===== src/rtl/decode_regfile.sv =====
// decode_regfile: RV32I register file with write-through bypass and pending-write scoreboard
module decode_regfile #(
  parameter int XLEN  = 32,
  parameter int NREGS = 32,
  localparam int AW   = $clog2(NREGS)
) (
  input  logic            clk,
  input  logic            rst,
  input  logic [AW-1:0]   A1,
  input  logic [AW-1:0]   A2,
  output logic [XLEN-1:0] RD1,
  output logic [XLEN-1:0] RD2,
  input  logic            RegWriteW,
  input  logic [AW-1:0]   RdW,
  input  logic [XLEN-1:0] ResultW,
  input  logic            IssueValid,
  input  logic [AW-1:0]   IssueRd,
  output logic            Busy1,
  output logic            Busy2
);
  logic [XLEN-1:0]  r_regs [NREGS];
  logic [NREGS-1:0] r_busy;
  logic             w_wr, w_iss, w_hit1, w_hit2;
  assign w_wr   = RegWriteW && RdW != '0;
  assign w_iss  = IssueValid && IssueRd != '0;
  assign w_hit1 = RegWriteW && RdW == A1;
  assign w_hit2 = RegWriteW && RdW == A2;
  // the issue update comes last so a same-edge set beats the retiring clear
  always_ff @(posedge clk) begin
    if (!rst) begin
      r_regs <= '{default: '0};
      r_busy <= '0;
    end else begin
      if (w_wr) begin
        r_regs[RdW] <= ResultW;
        r_busy[RdW] <= 1'b0;
      end
      if (w_iss) r_busy[IssueRd] <= 1'b1;
    end
  end
  always_comb begin
    RD1   = A1 == '0 ? '0 : w_hit1 ? ResultW : r_regs[A1];
    RD2   = A2 == '0 ? '0 : w_hit2 ? ResultW : r_regs[A2];
    Busy1 = A1 != '0 && r_busy[A1] && !w_hit1;
    Busy2 = A2 != '0 && r_busy[A2] && !w_hit2;
  end
endmodule


===== config.mk =====
export PLATFORM = ihp-sg13g2
export DESIGN_NAME = decode_regfile
export DESIGN_NICKNAME = d
export VERILOG_FILES = /design/src/rtl/decode_regfile.sv
export SDC_FILE = /design/constraint.sdc
export NUM_CORES = 2
export LEC_CHECK = 0
export BUFFER_PORTS_ARGS = -buffer_cell sg13g2_buf_2
export CAP_MARGIN = 5
export CORE_MARGIN = 25
export CORE_UTILIZATION = 45
export DETAILED_ROUTE_END_ITERATION = 12
export SLEW_MARGIN = 20
export SYNTH_ARGS = -nofsm -noshare
export SYNTH_HDL_FRONTEND = slang
export SYNTH_SLANG_ARGS = --single-unit
export TNS_END_PERCENT = 5

===== constraint.sdc =====
create_clock -name clk -period 2.42 [get_ports clk]
set_input_delay 0 -clock clk [delete_from_list [all_inputs] [get_ports clk]]
set_output_delay 0 -clock clk [all_outputs]
set_load 0.005 [all_outputs]

===== ihp-sg13g2_excerpts/config.mk =====
# Some lines of ihp-sg13g2/config.mk
# The design's config.mk overrides what is set with ?=.
export DONT_USE_CELLS += \
sg13g2_lgcp_1 \
sg13g2_sighold \
sg13g2_slgcp_1 \
sg13g2_dfrbp_2
export MIN_ROUTING_LAYER    ?= Metal2
export MAX_ROUTING_LAYER    ?= Metal5

===== ihp-sg13g2_excerpts/tech.lef =====
# Some lines of ihp-sg13g2/lef/sg13g2_tech.lef
LAYER Metal1
  TYPE ROUTING ;
  DIRECTION HORIZONTAL ;
  PITCH 0.42 ;
  WIDTH 0.16 ;
END Metal1
LAYER Metal2
  TYPE ROUTING ;
  DIRECTION VERTICAL ;
  PITCH 0.48 ;
  WIDTH 0.20 ;
END Metal2
LAYER Metal3
  TYPE ROUTING ;
  DIRECTION HORIZONTAL ;
  PITCH 0.42 ;
  WIDTH 0.20 ;
END Metal3
LAYER Metal4
  TYPE ROUTING ;
  DIRECTION VERTICAL ;
  PITCH 0.48 ;
  WIDTH 0.20 ;
END Metal4
LAYER Metal5
  TYPE ROUTING ;
  DIRECTION HORIZONTAL ;
  PITCH 0.42 ;
  WIDTH 0.20 ;
END Metal5
# Some lines of ihp-sg13g2/lef/sg13g2_stdcell.lef
SITE CoreSite
  CLASS CORE ;
  SIZE 0.48 BY 3.78 ;
END CoreSite

===== ihp-sg13g2_excerpts/setRC.tcl =====
# Some lines of ihp-sg13g2/setRC.tcl
# Resistance in kohm and capacitance in pF, per um of wire. Final timing uses extracted values instead.
set_layer_rc -layer Metal2 -resistance 2.53519E-03 -capacitance 1.69121E-04
set_layer_rc -layer Metal3 -resistance 1.54329E-03 -capacitance 1.82832E-04
set_layer_rc -layer Metal4 -resistance 6.31424E-04 -capacitance 1.66454E-04
set_layer_rc -layer Metal5 -resistance 6.84051E-04 -capacitance 8.57431E-05
set_wire_rc -signal -resistance 2.07259E-03 -capacitance 1.73072E-04
set_wire_rc -clock -resistance 2.48603E-03 -capacitance 1.44812E-04

===== ihp-sg13g2_excerpts/cells.lib =====
/* An excerpt, not the whole library; the values are those that the flow read. It holds, for a
   selection of cell families, the type with the most total area after synthesis. It also covers
   part of the worst setup path after layout. Delay tables are given for some arcs of that path, cut
   to the rows and columns near its slews and loads. Of an arc's conditions, only those that set its
   delay on the path are kept. Everything else is left out. */
/* ihp-sg13g2/lib/sg13g2_stdcell_typ_1p20V_25C.lib */
library (sg13g2_stdcell_typ_1p20V_25C) {
  delay_model : table_lookup;
  capacitive_load_unit (1,pf);
  leakage_power_unit : "1pW";
  time_unit : "1ns";
  voltage_unit : "1V";
  nom_temperature : 25;
  nom_voltage : 1.2;
  operating_conditions (sg13g2_stdcell_typ_1p20V_25C) {
    process : 1;
    temperature : 25;
    voltage : 1.2;
  }
  lu_table_template (TIMING_DELAY_7x7ds1) {
    variable_1 : input_net_transition;
    variable_2 : total_output_net_capacitance;
  }
  cell (sg13g2_a21oi_1) {
    area : 9.072;
    pin (Y) {
      direction : "output";
      function : "!((A1*A2)+B1)";
      timing () {
        related_pin : "A1";
        timing_sense : negative_unate;
        timing_type : combinational;
        cell_rise (TIMING_DELAY_7x7ds1) {
          index_1 ("0.174, 0.3294");
          index_2 ("0.039, 0.0648");
          values ( \
            "0.33006, 0.479457", \
            "0.384197, 0.536899" \
          );
        }
      }
    }
    pin (A1) {
      direction : "input";
      capacitance : 0.00301392;
    }
    pin (A2) {
      direction : "input";
      capacitance : 0.00304949;
    }
    pin (B1) {
      direction : "input";
      capacitance : 0.00287829;
    }
  }
  cell (sg13g2_and2_1) {
    area : 9.072;
    cell_leakage_power : 137.61;
    pin (X) {
      direction : "output";
      function : "(A*B)";
    }
    pin (A) {
      direction : "input";
      capacitance : 0.00254256;
    }
    pin (B) {
      direction : "input";
      capacitance : 0.00253612;
    }
  }
  cell (sg13g2_buf_8) {
    area : 23.5872;
    cell_leakage_power : 692.69;
    pin (X) {
      direction : "output";
      function : "A";
    }
    pin (A) {
      direction : "input";
      capacitance : 0.00856578;
    }
  }
  cell (sg13g2_dfrbpq_1) {
    area : 48.9888;
    cell_leakage_power : 510.516;
    pin (Q) {
      direction : "output";
      function : "IQ";
    }
    pin (CLK) {
      direction : "input";
      capacitance : 0.00276968;
    }
    pin (D) {
      direction : "input";
      capacitance : 0.00141962;
    }
    pin (RESET_B) {
      direction : "input";
      capacitance : 0.00508666;
    }
    ff (IQ,IQN) {
      clear : "RESET_B'";
      clocked_on : "CLK";
      next_state : "D";
    }
  }
  cell (sg13g2_dlygate4sd3_1) {
    area : 16.3296;
    pin (X) {
      direction : "output";
      function : "A";
      timing () {
        related_pin : "A";
        timing_sense : positive_unate;
        timing_type : combinational;
        cell_fall (TIMING_DELAY_7x7ds1) {
          index_1 ("0.0186, 0.0966");
          index_2 ("0.001, 0.0234");
          values ( \
            "0.35893, 0.437052", \
            "0.402075, 0.480173" \
          );
        }
      }
    }
    pin (A) {
      direction : "input";
      capacitance : 0.00150175;
    }
  }
  cell (sg13g2_mux2_1) {
    area : 18.144;
    cell_leakage_power : 246.339;
    pin (X) {
      direction : "output";
      function : "(!S*A0)+(S*A1)";
    }
    pin (A0) {
      direction : "input";
      capacitance : 0.00278055;
    }
    pin (A1) {
      direction : "input";
      capacitance : 0.00288461;
    }
    pin (S) {
      direction : "input";
      capacitance : 0.00505031;
    }
  }
  cell (sg13g2_nand3_1) {
    area : 9.072;
    pin (Y) {
      direction : "output";
      function : "!(A*B*C)";
      timing () {
        related_pin : "B";
        timing_sense : negative_unate;
        timing_type : combinational;
        cell_fall (TIMING_DELAY_7x7ds1) {
          index_1 ("0.0966, 0.174");
          index_2 ("0.001, 0.0234, 0.039");
          values ( \
            "0.0793009, 0.223065, 0.316535", \
            "0.0964369, 0.254611, 0.349713" \
          );
        }
      }
    }
    pin (A) {
      direction : "input";
      capacitance : 0.00287977;
    }
    pin (B) {
      direction : "input";
      capacitance : 0.00300949;
    }
    pin (C) {
      direction : "input";
      capacitance : 0.00297917;
    }
  }
  cell (sg13g2_nor2_1) {
    area : 7.2576;
    cell_leakage_power : 82.9235;
    pin (Y) {
      direction : "output";
      function : "!(A+B)";
    }
    pin (A) {
      direction : "input";
      capacitance : 0.00304068;
    }
    pin (B) {
      direction : "input";
      capacitance : 0.00291906;
    }
  }
  cell (sg13g2_nor4_2) {
    area : 21.7728;
    pin (Y) {
      direction : "output";
      function : "!(A+B+C+D)";
      timing () {
        related_pin : "D";
        timing_sense : negative_unate;
        timing_type : combinational;
        cell_rise (TIMING_DELAY_7x7ds1) {
          index_1 ("0.0186, 0.0966");
          index_2 ("0.001, 0.0468");
          values ( \
            "0.0622659, 0.339914", \
            "0.0865372, 0.365531" \
          );
        }
      }
    }
    pin (A) {
      direction : "input";
      capacitance : 0.00575888;
    }
    pin (B) {
      direction : "input";
      capacitance : 0.00571716;
    }
    pin (C) {
      direction : "input";
      capacitance : 0.00567206;
    }
    pin (D) {
      direction : "input";
      capacitance : 0.00553397;
    }
  }
  cell (sg13g2_xor2_1) {
    area : 14.5152;
    pin (X) {
      direction : "output";
      function : "(A^B)";
      timing () {
        related_pin : "B";
        timing_sense : positive_unate;
        timing_type : combinational;
        when : "!A";
        cell_fall (TIMING_DELAY_7x7ds1) {
          index_1 ("0.0966, 0.174, 0.3294");
          index_2 ("0.001, 0.0234");
          values ( \
            "0.112178, 0.174534", \
            "0.133433, 0.197358", \
            "0.163567, 0.230612" \
          );
        }
      }
    }
    pin (A) {
      direction : "input";
      capacitance : 0.00574527;
    }
    pin (B) {
      direction : "input";
      capacitance : 0.00513561;
    }
  }
}

# --- Word level (Yosys, flattened, before mapping) ---
# Cells that the tools add are included.
word_totals:
  ff_bits: 1056
  input_bits: 56
  out_inout_bits: 66
  elab_cells: 94
classes:
  order_cmp: 10
  eq_ne: 2
  mux: 24
  bitwise: 6
  n_reduce_logical: 19
op_table:
  columns: ["cell", "n"]
  rows:
  - ["$bwmux 1024", 1]
  - ["$mux 32", 12]
  - ["$bmux 32 s5", 2]
  - ["$demux 32 s5", 1]
  - ["$and 32x32->32", 1]
  - ["$not 32->32", 1]
  - ["$or 32x32->32", 1]
  - ["$lt 5x6->1 const B", 4]
  - ["$reduce_bool 5->1", 4]
  - ["$ge 6x6->1 const B", 3]
  - ["$not 5->6", 3]
  - ["$logic_and 1x1->1", 11]
  - ["$bmux 1 s5", 2]
  - ["$demux 1 s5", 2]
  - ["$eq 5x5->1", 2]
  - ["$ge 5x1->1 const B", 2]
  - ["$logic_not 5->1", 2]
  - ["$lt 6x1->1 const B", 1]
  - ["$mux 1", 4]
  - ["$logic_not 1->1", 2]

# --- Depth between registers and ports, before layout ---
logic_depth:
  word_depth: 10
  mapped_depth: 11
  depth_no_buf: 6

# --- Worst setup path after synthesis ---
# No wires, ideal clock.
synth_timing:
  path_type: "input to register"
  start: "in RegWriteW"
  end: "reg r_regs[967] (netlist name)"
  setup_ns: 0.117
  arrival_time_ns: 0.849
  required_time_ns: 2.303
  slack_ns: 1.453
  path_stages: 9
  n_path_buf: 4
  cell_sequence: "buf_8 -> nor2b_2 -> nand2_1 -> buf_4 -> nor4_2 -> buf_8 -> buf_8 -> mux2_1 -> and2_1"
synth_between:
  elab_chain_cells: 1
synth_lines:
  columns: ["item", "line_no", "source"]
  rows:
  - ["start, declared", "13", "input logic RegWriteW,"]
  - ["$logic_and 1x1->1", "24", "assign w_wr = RegWriteW && RdW != '0;"]
  - ["end signal, assigned by index", "35", "r_regs[RdW] <= ResultW;"]
  - ["end, declared", "21", "logic [XLEN-1:0] r_regs [NREGS];"]
# Every way passes these cells.
# A chain may end at the register's enable or synchronous reset.

# --- Final worst setup path ---
layout_timing:
  start: "in RdW[2]"
  end: "out RD1[30]"
layout_between:
  elab_chain_cells: 4
layout_lines:
  columns: ["item", "line_no", "source"]
  rows:
  - ["start, declared", "14", "input logic [AW-1:0] RdW,"]
  - ["$eq 5x5->1", "26", "assign w_hit1 = RegWriteW && RdW == A1;"]
  - ["$logic_and 1x1->1", "26", null]
  - ["$mux 32 (2 in series)", "42", "RD1 = A1 == '0 ? '0 : w_hit1 ? ResultW : r_regs[A1];"]
  - ["end, declared", "11", "output logic [XLEN-1:0] RD1,"]
# Every way passes these cells.

# --- Use of the excerpt's cells after synthesis ---
synth_cells_by_type:
  columns: ["lib_cell", "n", "area_um2"]
  rows:
  - ["dfrbpq_1", 1023, 50115.5]
  - ["mux2_1", 1164, 21119.6]
  - ["and2_1", 1001, 9081.1]
  - ["buf_8", 175, 4127.8]
  - ["nor2_1", 186, 1349.9]
  - ["a21oi_1", 54, 489.9]
  - ["nand3_1", 22, 199.6]
  - ["xor2_1", 6, 87.1]
  - ["nor4_2", 2, 43.5]
  - ["types not in the excerpt (28)", 1515, 28444.2]
  - ["total", 5148, 115058.2]

# --- Slew, load and delay along the final worst setup path ---
# Loads are pin plus wire capacitance. Wire resistance can move a delay away from a plain table lookup.
layout_launch:
  path_type: "input to output"
  input_arrival_ns: 0.0000
layout_path_arcs:
  columns: ["lib_cell", "pins", "edge_in_out", "input_wire_delay_ns", "input_transition_ns", "output_load_pF", "cell_delay_ns"]
  rows:
  - ["dlygate4sd3_1", "A to X", "fall to fall", 0.0003, 0.0007, 0.0147, 0.3964]
  - ["buf_2", "A to X", "fall to fall", 0.0006, 0.0731, 0.0155, 0.1060]
  - ["buf_1", "A to X", "fall to fall", 0.0002, 0.0370, 0.0444, 0.1623]
  - ["xor2_1", "B to X", "fall to fall", 0.0012, 0.1422, 0.0065, 0.1402]
  - ["nor4_2", "D to Y", "fall to rise", 0.0001, 0.0838, 0.0092, 0.1328]
  - ["nand3_1", "B to Y", "rise to fall", 0.0001, 0.1403, 0.0088, 0.1418]
  - ["buf_1", "A to X", "fall to fall", 0.0000, 0.1077, 0.0588, 0.2230]
  - ["buf_1", "A to X", "fall to fall", 0.0027, 0.1862, 0.0736, 0.2753]
  - ["a21oi_1", "A1 to Y", "fall to rise", 0.0002, 0.2315, 0.0430, 0.3722]
  - ["buf_2", "A to X", "rise to rise", 0.0024, 0.3725, 0.0138, 0.1812]
layout_capture:
  arrival_time_ns: 2.1390
  required_time_ns: 2.4200
  slack_ns: 0.2810

==> reports/results.txt <==
For the insertion delay of the later-clocked pin in the worst-skew pair, the log shows 0.41 ns. The most used flip-flop cell after synthesis is sg13g2_dfrbpq_1. The worst path in the final design needs a cycle of 2.14 ns, including I/O delays and setup. Setup TNS after final layout: 0 ns.

At the worst endpoint, the required time is 2.42 ns. The logs give 11.8% for the total global-route track usage and 6 for the number of antenna violations at the first check in global routing. The post-route clock period utilization came out at 88.4%.

The clock tree root driver cell is sg13g2_buf_16. The clock buffer count from CTS came out at 177. The number of top-level pins is 122.

The final reports fail on max-fanout violations. The die height works out to 556 um. The number of fillers in the final layout was 13534. The layout net count was 6815. TritonCTS built the clock tree. The post-route netlist has 7.52% of its cells at a drive strength greater than 1. Relative to the synthesized area, the layout overhead comes to 13.8%.

The worst clock skew is 0 ns, and the average instance area after synthesis is 22.4 um^2. Most frequent cell on the critical path: sg13g2_buf_1. Of all nets on the critical path, the largest fanout is 8.

The clock passes through at most 4 buffers. For the static leakage, the log shows 8.50 uW. The critical path data arrival time came out at 2.14 ns. For the number of max-fanout violations in the final report, the log shows 1. The largest single stage delay on the critical path is 0.40 ns.

The routed design has 290000 um of wire. The overall die area came out at 309000 um^2. The number of tap cells inserted was 0; the mean routed wirelength per cell was 42.9 um.

In the routed design, unresolved DRC markers number 0. Class of the tightest hold or removal check: in -> reg. The initial utilization of the core area, before any placement, comes to 45.3%.

For this run, the detailed router's first-pass iteration total came to 7. Buffering stage count on the worst path with inverters included: 6. The run gives 0 as the final number of setup-violating endpoints. The logs give 46397 for the number of global-route vias before repair and 2873 for the number of DRC markers after the initial detailed-route iteration. Static timing analysis puts the maximum clock frequency at 0.468 GHz. The run gives 0 as the number of pins with negative max-slew slack in the final report.

The logs give 1 for the total number of yosys warnings and 64.1% for the relative slew slack. The clock transition at the register clock pins on the worst setup and hold paths after CTS was 0.02 ns. The category of the most critical setup path was in -> out.

Counting every sink on the clock net gives 1023. The portion of the post-synthesis area used by sequential elements was 43.6%. The critical path goes through dlygate4sd3_1, buf_2, buf_1, xor2_1, nor4_2, nand3_1, buf_1, buf_1, a21oi_1, buf_2. The tool flagged a number of max-cap violations equal to 0.

The run gives 0 as the number of hold violations in the final report. The total power per unit cell area came out at 325 nW/um^2. Before CTS, the worst setup slack after placement is 0.267 ns. The run gives 0.119 ns as the worst hold-check slack. Counting every instance in the synthesized netlist gives 5148. The worst setup path is captured at a primary output. The transition at the pin with the smallest max-transition slack was 0.900 ns. The core footprint was 254000 um^2. The number of H-tree branching levels is 5. Setup repair after global routing left no endpoint under its margin.

The congestion estimate from routability-driven global placement came to 0.491. The number of buffers added on ports came out at 121. The gate family responsible for the most delay along the worst path is buffers and inverters. Die outline width: 556 um. The run finished, with violations left.

STA classifies the critical path startpoint as a primary input. Summed over all layers, the global routing overflow is 0. Using the TritonRoute via totals, the vias-per-cell ratio works out to 6.64. The count of antenna-violating nets left after detailed routing was 0. After synthesis the netlist holds a flip-flop and latch count of 1023. The logs give 44881 for the routed via count and 17 for the maximum number of pins on one net before global-route repair. The largest vdd supply drop is 7160 uV.

After floorplanning, the core was divided into 133 placement rows. On the critical path, the stage with the largest delay is an instance of sg13g2_dlygate4sd3_1. The smallest setup slack after layout was 0.281 ns; the number of different library cells in the post-synthesis netlist was 37.

The HPWL after detailed placement was 219000 um; the first-pass GRT wire length was 410000 um. Summing every instance area after synthesis gives 115000 um^2.
## metal layers
layer   vias up  wire length, um  track usage, %
Metal1    21971                -               -
Metal4       56            12500           0.678
Metal2    21512           144000            27.5
Metal3     1342           132000            19.5
Metal5        -             1500           0.183
## cell type report
| cell class | instances | area (um^2) | share of cell area (%) |
|---|---|---|---|
| multi-input combinational | 3465 | 56400 | 43.1 |
| clock buffer | 177 | 8030 | 6.13 |
| inverter | 39 | 212 | 0.162 |
| antenna | 1 | 5.44 | 0.00416 |
| timing repair buffer | 1030 | 8780 | 6.70 |
| clock inverter | 1 | 5.44 | 0.00416 |
| sequential | 1023 | 50100 | 38.3 |
| tie | 1023 | 7420 | 5.67 |
## sequential cells by signal, indices dropped and copies added, names as in the netlist
register,cells
r_busy,31
r_regs,992
## cells in the mapped netlist (3+ instances only)
cell type / n / area (um^2)
sg13g2_a21o_1: 41 / 521
sg13g2_nand3_1: 22 / 200
sg13g2_buf_8: 175 / 4130
sg13g2_or2_1: 4 / 36.3
sg13g2_buf_4: 113 / 1640
sg13g2_nand2b_1: 40 / 363
sg13g2_nand2_1: 48 / 348
sg13g2_nor2b_1: 90 / 816
sg13g2_a21oi_1: 54 / 490
sg13g2_nor2_1: 186 / 1350
sg13g2_nor2b_2: 3 / 38.1
sg13g2_nand2_2: 3 / 32.7
sg13g2_buf_1: 267 / 1940
sg13g2_nor3_1: 33 / 299
sg13g2_buf_2: 63 / 572
sg13g2_xor2_1: 6 / 87.1
sg13g2_and2_1: 1001 / 9080
sg13g2_a221oi_1: 83 / 1200
sg13g2_a22oi_1: 51 / 553
sg13g2_nor4_1: 22 / 240
sg13g2_or3_1: 13 / 165
sg13g2_xnor2_1: 4 / 58.1
sg13g2_mux4_1: 477 / 18200
sg13g2_inv_1: 39 / 212
sg13g2_nand3b_1: 3 / 38.1
sg13g2_mux2_1: 1164 / 21100
sg13g2_dfrbpq_1: 1023 / 50100
sg13g2_nand2b_2: 3 / 43.5
sg13g2_o21ai_1: 104 / 943
## worst min-delay path, stage by stage
cell           delay [ns]
sg13g2_buf_2         0.12
sg13g2_buf_1         0.17
sg13g2_mux2_1        0.14
sg13g2_and2_1        0.07
## repair_timing
action                                 CTS  global route
setup endpoints to repair                0             1
resized for setup                        0             1
endpoints found under the hold margin  343             0
hold buffers                            44             0
setup buffers                            0             0
## logic make-up (layout without fill, tap and decap cells)
family / Yosys count / count (layout) / synth area share (%)
and+or+nand+nor: 1481 / 1481 / 11.5
xor gates and xnor gates: 10 / 10 / 0.126
buffers and inverters: 659 / 1247 / 7.46
DFF: 1023 / 1023 / 43.6
muxes: 1641 / 1641 / 34.2
AOI/OAI and AO/OA: 333 / 333 / 3.23
other: 1 / 1024 / 0.00631
## report_power, final
group	switching [uW]	internal [uW]	total, uW
Clock	5560	10700	16200
Sequential	64.1	23100	23100
Combinational	1640	1530	3170
Total	7260	35300	42500
## final timing paths
path                             startpoint         end  slack, ns  cells after the start
worst max register to register    r_busy[1]   r_busy[1]       1.57                      3
worst min-delay path            ResultW[31]  r_regs[31]       0.12                      4
worst min register to register   r_busy[26]  r_busy[26]       0.34                      2
worst max-delay path                 RdW[2]     RD1[30]       0.28                     10
## placed cells by master (no fill, tap or decap), types with 40 or more instances in the layout
master	n
sg13g2_dfrbpq_1	1023
sg13g2_o21ai_1	104
sg13g2_a221oi_1	83
sg13g2_nor2_1	186
sg13g2_mux4_1	477
sg13g2_inv_1	40
sg13g2_dlygate4sd3_1	44
sg13g2_a22oi_1	51
sg13g2_buf_2	274
sg13g2_nand2b_1	40
sg13g2_tiehi	1023
sg13g2_nand2_1	48
sg13g2_a21oi_1	54
sg13g2_mux2_1	1164
sg13g2_and2_1	1001
sg13g2_buf_1	670
sg13g2_nor2b_1	90
sg13g2_buf_16	177
sg13g2_a21o_1	41
## through the flow
stage | instance area (um^2) | util [%] | cells | power [uW]
floorplan | 122000 | - | 6170 | 25600
CTS | 131000 | 51.6 | 6758 | 42500
global route | 131000 | 51.6 | 6759 | 43300
global placement | 122000 | 48.1 | 6536 | 26400
finish | 131000 | 51.6 | 6759 | 42500
detailed placement | 122000 | 48.1 | 6536 | 26400
Power figures use the tool's default switching activity.
